--- src/rtl/if_pkg.sv ---
// Shared types and defaults for the instruction fetch stage.
package if_pkg;

    localparam logic [31:0] DefResetPc   = 32'h0000_3000;
    localparam logic [31:0] DefExcVector = 32'h0000_4180;

    typedef enum logic [1:0] {
        StBoot,
        StIdle,
        StBusy,
        StHold
    } if_state_e;

    typedef struct packed {
        logic [31:0] pc;
        logic [31:0] pc4;
        logic [31:0] instr;
        logic        adel;
    } fetch_slot_t;

    function automatic logic [31:0] pc_next(input logic [31:0] pc);
        return pc + 32'd4;
    endfunction

endpackage

--- src/rtl/if_slot_buf.sv ---
// Two-entry fetch output buffer: presented output register backed by one skid entry.
module if_slot_buf
    import if_pkg::*;
(
    input  logic        clk,
    input  logic        reset,
    input  logic        flush_i,
    input  logic        push_i,
    input  fetch_slot_t push_slot_i,
    input  logic        pop_i,
    output fetch_slot_t out_slot_o,
    output logic        out_valid_o,
    output logic        full_o
);

    fetch_slot_t out_q, out_d;
    fetch_slot_t skid_q, skid_d;
    logic        out_v_q, out_v_d;
    logic        skid_v_q, skid_v_d;

    always_comb begin
        out_d    = out_q;
        out_v_d  = out_v_q;
        skid_d   = skid_q;
        skid_v_d = skid_v_q;
        if (flush_i) begin
            // A push alongside a flush injects a slot directly (address-error bubble).
            skid_v_d = 1'b0;
            out_v_d  = push_i;
            if (push_i) begin
                out_d = push_slot_i;
            end
        end else begin
            if (pop_i) begin
                out_v_d = 1'b0;
            end
            if (pop_i && skid_v_q) begin
                out_d    = skid_q;
                out_v_d  = 1'b1;
                skid_v_d = 1'b0;
            end
            if (push_i) begin
                if ((!out_v_q || pop_i) && !(pop_i && skid_v_q)) begin
                    out_d   = push_slot_i;
                    out_v_d = 1'b1;
                end else begin
                    skid_d   = push_slot_i;
                    skid_v_d = 1'b1;
                end
            end
        end
    end

    always_ff @(posedge clk or negedge reset) begin
        if (!reset) begin
            out_q    <= '0;
            out_v_q  <= 1'b0;
            skid_q   <= '0;
            skid_v_q <= 1'b0;
        end else begin
            out_q    <= out_d;
            out_v_q  <= out_v_d;
            skid_q   <= skid_d;
            skid_v_q <= skid_v_d;
        end
    end

    assign out_slot_o  = out_q;
    assign out_valid_o = out_v_q;
    assign full_o      = skid_v_q;

endmodule

--- src/rtl/if_fetch_unit.sv ---
// Fetch-stage PC and instruction-memory request controller (no delay slot).
// Define ALIGN_CHECK_EN to trap misaligned redirect targets to EXC_VECTOR.
module if_fetch_unit
    import if_pkg::*;
#(
    parameter logic [31:0] RESET_PC   = DefResetPc,
    parameter logic [31:0] EXC_VECTOR = DefExcVector
) (
    input  logic        clk,
    input  logic        reset,
    input  logic        stall_i,
    input  logic        redirect_valid_i,
    input  logic [31:0] redirect_pc_i,
    output logic        imem_req_o,
    output logic [31:0] imem_addr_o,
    input  logic        imem_ready_i,
    input  logic [31:0] imem_rdata_i,
    output logic        if_valid_o,
    output logic [31:0] if_pc_o,
    output logic [31:0] if_pc4_o,
    output logic [31:0] if_instr_o,
    output logic        if_adel_o
);

`ifdef ALIGN_CHECK_EN
    localparam bit AlignEn = 1'b1;
`else
    localparam bit AlignEn = 1'b0;
`endif

    if_state_e   st_q, st_d;
    logic [31:0] pc_q, pc_d;
    logic [31:0] req_addr_q, req_addr_d;
    logic        squash_q, squash_d;

    logic        accept, slot_free, buf_full;
    logic        push, flush, misalign;
    logic [31:0] target;
    fetch_slot_t push_slot, fetched, bubble, out_slot;

    assign accept    = if_valid_o & ~stall_i;
    assign slot_free = ~if_valid_o | accept;

    assign imem_req_o  = ((st_q == StIdle) && !buf_full) || (st_q == StBusy);
    assign imem_addr_o = (st_q == StBusy) ? req_addr_q :
                         (st_q == StBoot) ? 32'h0 : pc_q;

    assign misalign = AlignEn && (redirect_pc_i[1:0] != 2'b00);
    assign target   = redirect_pc_i & ~32'h3;

    always_comb begin
        fetched.pc    = imem_addr_o;
        fetched.pc4   = pc_next(imem_addr_o);
        fetched.instr = imem_rdata_i;
        fetched.adel  = 1'b0;
        bubble.pc     = redirect_pc_i;
        bubble.pc4    = pc_next(redirect_pc_i);
        bubble.instr  = 32'h0;
        bubble.adel   = 1'b1;
    end

    always_comb begin
        st_d       = st_q;
        pc_d       = pc_q;
        req_addr_d = req_addr_q;
        squash_d   = squash_q;
        push       = 1'b0;
        push_slot  = fetched;
        flush      = 1'b0;

        unique case (st_q)
            StBoot: st_d = StIdle;
            StIdle: begin
                if (imem_req_o) begin
                    if (imem_ready_i) begin
                        push = 1'b1;
                        pc_d = pc_next(pc_q);
                        st_d = slot_free ? StIdle : StHold;
                    end else begin
                        req_addr_d = pc_q;
                        st_d       = StBusy;
                    end
                end
            end
            StBusy: begin
                if (imem_ready_i) begin
                    if (squash_q) begin
                        squash_d = 1'b0;
                        st_d     = StIdle;
                    end else begin
                        push = 1'b1;
                        pc_d = pc_next(req_addr_q);
                        st_d = slot_free ? StIdle : StHold;
                    end
                end
            end
            StHold: begin
                if (accept) begin
                    st_d = StIdle;
                end
            end
            default: st_d = StBoot;
        endcase

        // Redirect wins; an in-flight request must still run to completion, so squash its data.
        if (redirect_valid_i) begin
            flush = 1'b1;
            push  = 1'b0;
            pc_d  = target;
            if (imem_req_o && !imem_ready_i) begin
                st_d     = StBusy;
                squash_d = 1'b1;
            end else begin
                st_d     = StIdle;
                squash_d = 1'b0;
            end
            if (misalign) begin
                push      = 1'b1;
                push_slot = bubble;
                pc_d      = EXC_VECTOR;
            end
        end
    end

    always_ff @(posedge clk or negedge reset) begin
        if (!reset) begin
            st_q       <= StBoot;
            pc_q       <= RESET_PC;
            req_addr_q <= 32'h0;
            squash_q   <= 1'b0;
        end else begin
            st_q       <= st_d;
            pc_q       <= pc_d;
            req_addr_q <= req_addr_d;
            squash_q   <= squash_d;
        end
    end

    if_slot_buf u_slot_buf (
        .clk         (clk),
        .reset       (reset),
        .flush_i     (flush),
        .push_i      (push),
        .push_slot_i (push_slot),
        .pop_i       (accept),
        .out_slot_o  (out_slot),
        .out_valid_o (if_valid_o),
        .full_o      (buf_full)
    );

    assign if_pc_o    = out_slot.pc;
    assign if_pc4_o   = out_slot.pc4;
    assign if_instr_o = out_slot.instr;
    assign if_adel_o  = out_slot.adel & AlignEn;

endmodule
--- config.mk ---
export PLATFORM = ihp-sg13g2
export DESIGN_NAME = if_fetch_unit
export DESIGN_NICKNAME = d
export VERILOG_FILES = /design/src/rtl/if_pkg.sv /design/src/rtl/if_slot_buf.sv /design/src/rtl/if_fetch_unit.sv
export SDC_FILE = /design/constraint.sdc
export NUM_CORES = 1
export LEC_CHECK = 0
export CORE_ASPECT_RATIO = 1.1
export CORE_UTILIZATION = 67
export DETAILED_ROUTE_END_ITERATION = 10
export DONT_BUFFER_PORTS = 1
export GPL_TIMING_DRIVEN = 1
export PLACE_DENSITY = 0.86
export SYNTH_ARGS = -nofsm -noshare
export SYNTH_HDL_FRONTEND = slang
export SYNTH_SLANG_ARGS = --single-unit
--- constraint.sdc ---
create_clock -name clk -period 2.54 [get_ports clk]
set_clock_uncertainty 0.1 [all_clocks]
set_input_delay 0.127 -clock clk [delete_from_list [all_inputs] [get_ports clk]]
set_output_delay 0.127 -clock clk [all_outputs]
set_load 0.1 [all_outputs]
==> flow_summary.yaml, run 1 <==
sta:
  hold_viol_final: 62
  worstMarginPinSlew_ps: 504
  tns_ps: 0
  hold_slack_ps: -123
  fmax_ghz: 0.425
  rsz0062_at_grt: "no"
  setup_viol: 0
  relSlewSlack: 0.799
  drv_fanout: 0
  slew_violations: 0
  finalCritPeriodShare: 0.927
  min_period_ps: 2350
global_routing:
  grt_pass1_vias: 11190
  gr-usage-all-layers: 0.135
  grt_pass1_wl_mm: 80.6
  grt_max_degree: 236
  antenna_found_initial: 0
  grt_overflow: 0
detailed_routing:
  wl_metal2_mm: 26.7
  dr_wl_metal3_mm: 22.6
  first_pass_iters: 5
  route.metal4.wl_mm: 4.08
  drc_errors: 0
  via_per_inst: 7.12
  antenna_left: 0
  vias: 11491
  wire_per_inst_um: 33.1
  finalWirelength_mm: 53.4
  drt-initial-drc-count: 884
cells_and_area:
  n_fill_cell: 1316
  fin_area_um2: 27600
  fin_nets: 1676
  diodes: 0
  final_cells: 1613
  drive_gt1_frac: 0.0508
  utilization: 0.775
  syn_to_final_growth_pct: 13.6
pwr:
  peakVddDrop_mv: 15.6
  p_per_area_nw_per_um2: 684
  p_leak_uw: 0.735
worst_hold_path:
  hp-class: "in -> async"
setup_path:
  rrSetupSlack_ps: 260
  cp_num_cells: 8
  crit_fanout: 8
  crit_path_start_kind: "flip-flop"
  path_cells: "buf_2 > buf_1 > buf_1 > buf_1 > buf_1 > a21oi_1 > inv_1 > buf_1"
  crit_top_cell: "buf_1"
  worstReg2RegEnd: "u_slot_buf.skid_q[59]$_DFFE_PN0P_"
  crit_type: "reg -> out"
  reg2regPathDepth: 11
  crit_arrival_ps: 2130
  end_kind: "output pin"
  worstPathBufferInverterCount: 7
  worstSetupStartpoint: "st_q[0]$_DFFE_PN0P_"
  worstPathRequired_ps: 2310
  timing.rr.start: "st_q[0]$_DFFE_PN0P_"
  crit_slowest_cell: "buf_1"
  max_stage_delay_ps: 380
  path_delay_family: "buffers and inverters"
clock_tree:
  cts_tree: "done"
  cts_sinks: 259
  post_cts_resized: 0
  insertion_delay_ps: 300
  cts_buffer_depth: 3
  cts.htree.levels: 3
  clock-root-buffer: "buf_8"
  cts_buffers: 42
  clkTransAtPathRegs_ps: 30
place:
  dp_cells: 1480
  dp_hpwl_mm: 36.4
  dpl_cell_area_um2: 24200
  gp_congestion: 0.556
  io_buffers: 0
synth:
  synthFlopType: "dfrbpq_1"
  synth_area_um2: 24300
  ys_warn_count: 1
  synth_top_area_frac: 0.523
  yosysUniqueCellTypes: 38
  ys_ff_latch: 259
  synth_most_common_cell: "dfrbpq_1"
  syn_inst: 1459
  synthTopCellsByCount: "dfrbpq_1, o21ai_1, a22oi_1, inv_1, nand2_1"
  avgSynthCellArea_um2: 16.6
  yosys.area.top_type: "dfrbpq_1"
  ys_seq_area_frac: 0.523
  netlist_top_cells_area: "dfrbpq_1, o21ai_1, mux2_1"
  synthesis.nets: 1528
floorplan:
  taps: 0
  ios: 200
  core_area_um2: 35600
  dieArea_um2: 50800
  num_rows: 52
  fp.dieH_um: 235
  start_util: 0.683
  die_w_um: 216
outcome:
  status: "finished, violations left"
  violations: "negative hold slack"
flow_run:
  maxCapViolCount: 0
-- what timing repair did --
item                      in CTS  in global routing
hold buffers                  72                  0
setup buffers                  0                  0
hold endpoints to repair     121                  0
-- kinds of logic after synthesis --
group                  share of synthesized area
AND/OR/NAND/NOR                            0.138
buffers and inverters                     0.0853
flip-flops                                 0.523
XOR/XNOR                                  0.0221
AO/OA/AOI/OAI                              0.168
multiplexers                              0.0635
other                                   0.000299
-- registers in the layout (all words and copies together) (netlist names) --
signal,flops
pc_q,32
st_q,2
u_slot_buf.out_valid_o,1
squash_q,1
u_slot_buf.full_o,1
req_addr_q,32
u_slot_buf.skid_q,94
u_slot_buf.out_slot_o,96
-- layout by cell type, fill, tap and decap left out, types with 3 or more instances in the layout --
| master | Yosys | routed |
|---|---|---|
| a21o_1 | 10 | 10 |
| a21oi_1 | 63 | 63 |
| a221oi_1 | 5 | 5 |
| a22oi_1 | 131 | 131 |
| and2_1 | 28 | 28 |
| and3_1 | 8 | 8 |
| and4_1 | 3 | 3 |
| buf_1 | 102 | 165 |
| buf_16 | 2 | 41 |
| buf_2 | 42 | 16 |
| buf_4 | 2 | 4 |
| buf_8 | 5 | 9 |
| dfrbpq_1 | 259 | 259 |
| dlygate4sd3_1 | 0 | 72 |
| inv_1 | 128 | 128 |
| mux2_1 | 85 | 85 |
| nand2_1 | 112 | 112 |
| nand2b_1 | 87 | 87 |
| nand3_1 | 40 | 40 |
| nand3b_1 | 12 | 12 |
| nand4_1 | 8 | 8 |
| nor2_1 | 32 | 32 |
| nor2b_1 | 19 | 19 |
| nor3_1 | 9 | 9 |
| nor4_2 | 3 | 3 |
| o21ai_1 | 207 | 207 |
| or2_1 | 5 | 5 |
| xnor2_1 | 28 | 28 |
| xor2_1 | 9 | 9 |
-- how the worst max path moves through the flow --
| stage | to |
|---|---|
| global route | imem_addr_o[27] |
| floorplan | squash_q$_DFFE_PN0P_ |
| global placement | pc_q[30]$_DFFE_PN0P_ |
| CTS | u_slot_buf.out_slot_o[17]$_DFFE_PN0P_ |
| finish | imem_addr_o[27] |
| detailed placement | pc_q[30]$_DFFE_PN0P_ |
-- through the flow --
stage | hold WS (ps) | power, uW | setup WS [ps]
after floorplan | 101 | 13900 | 374
after global placement | 103 | 14600 | 400
after detailed placement | 103 | 14800 | 321
after CTS | 41.1 | 18800 | 73.0
after global routing | 63.8 | 19400 | 37.6
final | -123 | 18900 | 186
-- area by class of cell --
type,instances,area [um^2],area share
flip-flops and latches,259,12700,0.460
multi-input cells,916,9510,0.345
repair buffers,257,2580,0.0935
clock buffers,50,2070,0.0752
inverters,130,711,0.0258
tie cells,1,7.26,0.000263
-- where the power goes --
| group | internal, uW | switching [uW] | total [uW] |
|---|---|---|---|
| Sequential | 7710 | 3300 | 11000 |
| Combinational | 1500 | 2510 | 4010 |
| Clock | 2590 | 1260 | 3850 |
-- per-layer routing --
layer,vias up,GRT usage,share of wire
Metal1,5473,-,-
Metal2,5410,0.356,0.50
Metal3,602,0.196,0.42
Metal4,6,0.00798,0.076
Metal5,-,0,0.00066
Power figures use the tool's default switching activity.
==> inputs of run 2 (changes only) <==
--- a/config.mk
+++ b/config.mk
@@ -6,11 +6,11 @@
 export NUM_CORES = 1
 export LEC_CHECK = 0
 export CORE_ASPECT_RATIO = 1.1
-export CORE_UTILIZATION = 67
+export CORE_UTILIZATION = 55
 export DETAILED_ROUTE_END_ITERATION = 10
 export DONT_BUFFER_PORTS = 1
 export GPL_TIMING_DRIVEN = 1
-export PLACE_DENSITY = 0.86
+export PLACE_DENSITY = 0.72
 export SYNTH_ARGS = -nofsm -noshare
 export SYNTH_HDL_FRONTEND = slang
 export SYNTH_SLANG_ARGS = --single-unit
==> run 2 against run 1 <==
Compared with the run above: the flow still finishes with violations (negative hold slack); fmax down 1.5%; combinational power hardly changed; critical path depth up 3; sequential share of layout area fell by 0.71 points; sequential power about the same; cell count rose by 1.2%; clock-buffer cell count unchanged; die area grew 18%; clock power hardly changed; first-iteration DRC count fell by 21%; register-to-register slack got worse by 110 ps; critical path type is now reg -> reg; largest cell class unchanged; highest routed layer unchanged.
==> flow_summary.yaml, run 2 (synthesis gave the netlist of run 1 again) <==
detailed_routing:
  vias: 10928
  finalWirelength_mm: 50.5
  antenna_left: 0
  first_pass_iters: 5
  wl_metal2_mm: 26.1
  wire_per_inst_um: 30.9
  drc_errors: 0
  drt-initial-drc-count: 694
  dr_wl_metal3_mm: 22.7
  route.metal4.wl_mm: 1.65
  via_per_inst: 6.70
setup_path:
  crit_fanout: 7
  crit_type: "reg -> reg"
  end_kind: "flip-flop"
  worstPathRequired_ps: 2620
  crit_arrival_ps: 2470
  crit_path_start_kind: "flip-flop"
sta:
  worstMarginPinSlew_ps: 542
  hold_slack_ps: -124
  drv_fanout: 0
  relSlewSlack: 0.784
  setup_viol: 0
  slew_violations: 0
  tns_ps: 0
  min_period_ps: 2390
  hold_viol_final: 100
  finalCritPeriodShare: 0.941
  worst_slack_ps: 151
  fmax_ghz: 0.419
pwr:
  pwr-share-comb: 0.214
  power_switching_uw: 6920
  p_leak_uw: 1.16
  p_sw_frac: 0.368
  p_clk_frac: 0.204
  p_int_uw: 11900
  p_per_area_nw_per_um2: 672
  peakVddDrop_mv: 19.6
  seqPwrFrac: 0.582
floorplan:
  fp.dieH_um: 255
  core_area_um2: 43000
  num_rows: 57
  taps: 0
  dieArea_um2: 60100
  ios: 200
  start_util: 0.564
  die_w_um: 235
cells_and_area:
  utilization: 0.651
  final_cells: 1632
  diodes: 0
  fin_nets: 1695
  layout_commonest_cell: "dfrbpq_1"
  mostFrequentLayoutCells: "dfrbpq_1, o21ai_1, buf_1, a22oi_1, inv_1"
  syn_to_final_growth_pct: 15.3
  n_fill_cell: 2005
  largest_reg_flops: 96
  drive_gt1_frac: 0.0496
global_routing:
  grt_pass1_vias: 11092
  grt_overflow: 0
  gr-usage-all-layers: 0.108
  grt_max_degree: 254
  grt_pass1_wl_mm: 77.6
  antenna_found_initial: 0
place:
  dp_hpwl_mm: 36.8
  gp_congestion: 0.484
  place_ws_ps: 251
  io_buffers: 0
  dp_cells: 1479
clock_tree:
  cts.htree.levels: 3
  clkTransAtPathRegs_ps: 30
  cts_sinks: 259
  cts_buffers: 42
  clock-root-buffer: "buf_8"
  cts_tree: "done"
  cts_buffer_depth: 3
  insertion_delay_ps: 310
worst_hold_path:
  hp-class: "in -> async"
outcome:
  violations: "negative hold slack"
  status: "finished, violations left"
flow_run:
  maxCapViolCount: 0
[run 2: cell count changes in the layout (fill, tap and decap cells not counted), sizes merged]
cell	before	now
dlygate4sd3	72	101
buf	235	225
[run 2: path summary, 6_finish.rpt]
kind	start	cells after the start	slack, ps	to
worst max-delay path	st_q[0]$_DFFE_PN0P_	11	150	pc_q[20]$_DFFE_PN0P_
worst min-delay path	reset	0	-120	req_addr_q[22]$_DFFE_PN0P_
worst max register to register	st_q[0]$_DFFE_PN0P_	11	150	pc_q[20]$_DFFE_PN0P_
worst min register to register	u_slot_buf.skid_q[76]$_DFFE_PN0P_	2	180	u_slot_buf.skid_q[76]$_DFFE_PN0P_
max in group asynchronous	reset	1	1930	pc_q[17]$_DFFE_PN0P_
min in group clk	redirect_valid_i	2	-60	pc_q[31]$_DFFE_PN0P_
[run 2: through the flow]
| step | instance area (um^2) | total power (uW) |
|---|---|---|
| 6_report | 28000 | 18800 |
| 5_1_grt | 28000 | 19500 |
| 4_1_cts | 27900 | 18800 |
| 3_5_place_dp | 24200 | 14800 |
| 3_3_place_gp | 24200 | 14700 |
| 2_1_floorplan | 24300 | 13900 |
[run 2: layout make-up]
cell class / count / area, um^2 / area share
sequential: 259 / 12700 / 0.453
multi-input combinational: 916 / 9520 / 0.340
timing repair buffer: 276 / 2990 / 0.107
clock buffer: 50 / 2070 / 0.0740
inverter: 130 / 711 / 0.0254
tie: 1 / 7.26 / 0.000259
[run 2: power by group through the flow]
stage	registers (uW)	logic [uW]	clock network (uW)
finish	11000	4020	3840
global route	11100	4360	4010
CTS	11000	3980	3850
detailed placement	11000	3780	0
global placement	11000	3710	0
floorplan	10600	3250	0
[run 2: critical path, cell delays in order (launching register included)]
cell	delay (ps)
dfrbpq_1	230
nand2b_1	180
buf_1	190
mux2_1	210
or4_1	260
nor4_2	180
buf_8	130
buf_1	100
or2_1	90
nand3_1	100
a22oi_1	110
dlygate4sd3_1	390
[run 2: per-layer routing]
layer | up-vias | share of wire | global-route usage
Metal1 | 5505 | - | -
Metal2 | 5169 | 0.52 | 0.270
Metal3 | 252 | 0.45 | 0.170
Metal4 | 2 | 0.033 | 0.00293
Metal5 | - | 0.000059 | 0
[run 2: timing repair]
action / CTS / global route
resized for setup: 0 / 8
hold buffers: 100 / 1
endpoints found under the hold margin: 107 / 2
endpoints found under the setup margin: 0 / 6
setup buffers: 0 / 2
==> inputs of run 3 (changes only) <==
--- a/config.mk
+++ b/config.mk
@@ -6,11 +6,11 @@
 export NUM_CORES = 1
 export LEC_CHECK = 0
 export CORE_ASPECT_RATIO = 1.1
-export CORE_UTILIZATION = 55
+export CORE_UTILIZATION = 50
 export DETAILED_ROUTE_END_ITERATION = 10
 export DONT_BUFFER_PORTS = 1
 export GPL_TIMING_DRIVEN = 1
-export PLACE_DENSITY = 0.72
+export PLACE_DENSITY = 0.67
 export SYNTH_ARGS = -nofsm -noshare
 export SYNTH_HDL_FRONTEND = slang
 export SYNTH_SLANG_ARGS = --single-unit
==> run 3 against run 2 <==
Compared with the run above: the run ends with negative hold slack, max-fanout violations unresolved; via count fell by 1.1%; wire length rose by 1.9%; worst hold slack improved by 40 ps; first-iteration DRC count rose by 2.2%; cell area fell by 1.4%; utilization fell by 7.0 points; register-to-register slack barely moved; cell count fell by 1.0%; largest cell class unchanged; largest power group unchanged.
==> flow_summary.yaml, run 3 (synthesis gave the netlist of run 1 again) <==
floorplan:
  start_util: 0.510
  dieArea_um2: 65200
  taps: 0
  core_area_um2: 47600
  num_rows: 60
  fp.dieH_um: 266
  ios: 200
  die_w_um: 245
pwr:
  power_switching_uw: 6920
  pwr-share-comb: 0.211
  peakVddDrop_mv: 13.4
  p_int_uw: 11800
  p_leak_uw: 1.44
  p_per_area_nw_per_um2: 679
  p_sw_frac: 0.369
  seqPwrFrac: 0.583
  p_clk_frac: 0.206
setup_path:
  reg2regPathDepth: 13
  worstPathRequired_ps: 2310
  crit_arrival_ps: 2150
  end_kind: "output pin"
  crit_fanout: 7
  crit_path_start_kind: "flip-flop"
  crit_type: "reg -> out"
detailed_routing:
  vias: 10810
  dr_wl_metal3_mm: 23.6
  wl_metal2_mm: 25.9
  drt-initial-drc-count: 709
  antenna_left: 0
  via_per_inst: 6.69
  route.metal4.wl_mm: 1.87
  first_pass_iters: 4
  wire_per_inst_um: 31.9
  finalWirelength_mm: 51.5
  drc_errors: 0
global_routing:
  antenna_found_initial: 0
  grt_pass1_wl_mm: 77.4
  grt_overflow: 0
  grt_max_degree: 260
  gr-usage-all-layers: 0.101
  grt_pass1_vias: 10975
clock_tree:
  cts_buffer_depth: 3
  clock-root-buffer: "buf_8"
  cts.htree.levels: 3
  cts_tree: "done"
  cts_setup_buffers: 0
  cts_buffers: 42
  clkTransAtPathRegs_ps: 30
  cts_sinks: 259
  insertion_delay_ps: 310
sta:
  min_period_ps: 2380
  fmax_ghz: 0.420
  setup_viol: 0
  finalCritPeriodShare: 0.937
  worst_slack_ps: 161
  worstMarginPinSlew_ps: 507
  tns_ps: 0
  hold_viol_final: 70
  drv_fanout: 1
  slew_violations: 0
  hold_slack_ps: -83.4
  rsz0062_at_grt: "no"
  relSlewSlack: 0.798
cells_and_area:
  largest_reg_flops: 96
  fin_nets: 1678
  syn_to_final_growth_pct: 13.8
  diodes: 0
  layout_commonest_cell: "dfrbpq_1"
  fin_area_um2: 27600
  drive_gt1_frac: 0.0545
  mostFrequentLayoutCells: "dfrbpq_1, o21ai_1, buf_1, a22oi_1, inv_1"
place:
  dp_hpwl_mm: 37.4
  gp_congestion: 0.538
  io_buffers: 0
  dpl_cell_area_um2: 24300
  place_ws_ps: 342
worst_hold_path:
  hp-class: "in -> async"
flow_run:
  maxCapViolCount: 0
outcome:
  violations: "negative hold slack, max-fanout violations"
  status: "finished, violations left"
-- run 3: changes by cell type in the layout (fill, tap and decap cells not counted) --
cell and change:
buf_4 +3, nor2_1 +1, dlygate4sd3_1 -29, buf_1 +2, nand2b_1 +1, buf_8 -1
nand2b_2 -1, nand2_1 +1, nand2_2 -1, nor2_2 -1, buf_2 +8
-- run 3: power groups by stage --
stage                     clock [uW]  sequential (uW)  combinational (uW)
final                           3870            10900                3960
after CTS                       3880            11000                3940
after floorplan                    0            10600                3250
after global routing            4030            11100                4320
after global placement             0            11000                3760
after detailed placement           0            11000                3820
-- run 3: routing by layer --
layer | GRT usage | vias to the layer above | share of wire
Metal1 | - | 5480 | -
Metal2 | 0.247 | 5071 | 0.50
Metal3 | 0.164 | 257 | 0.46
Metal4 | 0.00252 | 2 | 0.036
Metal5 | 0 | - | 0.00037
-- run 3: through the flow --
stage	utilization	std cells	total power [uW]
floorplan	-	1459	13900
global placement	0.510	1482	14700
detailed placement	0.511	1484	14800
CTS	0.578	1604	18800
global route	0.581	1615	19400
finish	0.581	1615	18700
-- run 3: cell type report --
class                           count  area (um^2)
Sequential cell                   259        12700
Clock buffer                       50         2070
Multi-Input combinational cell    916         9510
Inverter                          130          711
Tie cell                            1         7.26
Fill cell                        2461        20000
Timing Repair Buffer              259         2630
-- run 3: critical path, cell delays in order (launching register included) --
cell and delay, ps:
dfrbpq_1 210, buf_2 140, nor2b_2 210, buf_1 220, buf_1 210, buf_1 210, a22oi_1 150, inv_1 120
buf_1 380
-- run 3: path summary, 6_finish.rpt --
path	start	slack [ps]	endpoint
hold / removal	reset	-80	req_addr_q[27]$_DFFE_PN0P_
max in group asynchronous	reset	1780	pc_q[19]$_DFFE_PN0P_
setup reg to reg	st_q[0]$_DFFE_PN0P_	160	pc_q[13]$_DFFE_PN1P_
hold reg to reg	u_slot_buf.skid_q[42]$_DFFE_PN0P_	180	u_slot_buf.skid_q[42]$_DFFE_PN0P_
min in group clk	redirect_valid_i	20	u_slot_buf.out_slot_o[42]$_DFFE_PN0P_
setup / recovery	st_q[0]$_DFFE_PN0P_	160	imem_addr_o[20]
-- run 3: timing repair --
action                                 4_1_cts  5_1_grt
hold buffers                                70        2
setup endpoints to repair                    0        3
endpoints found under the hold margin      106        3
resized for setup                            0        3
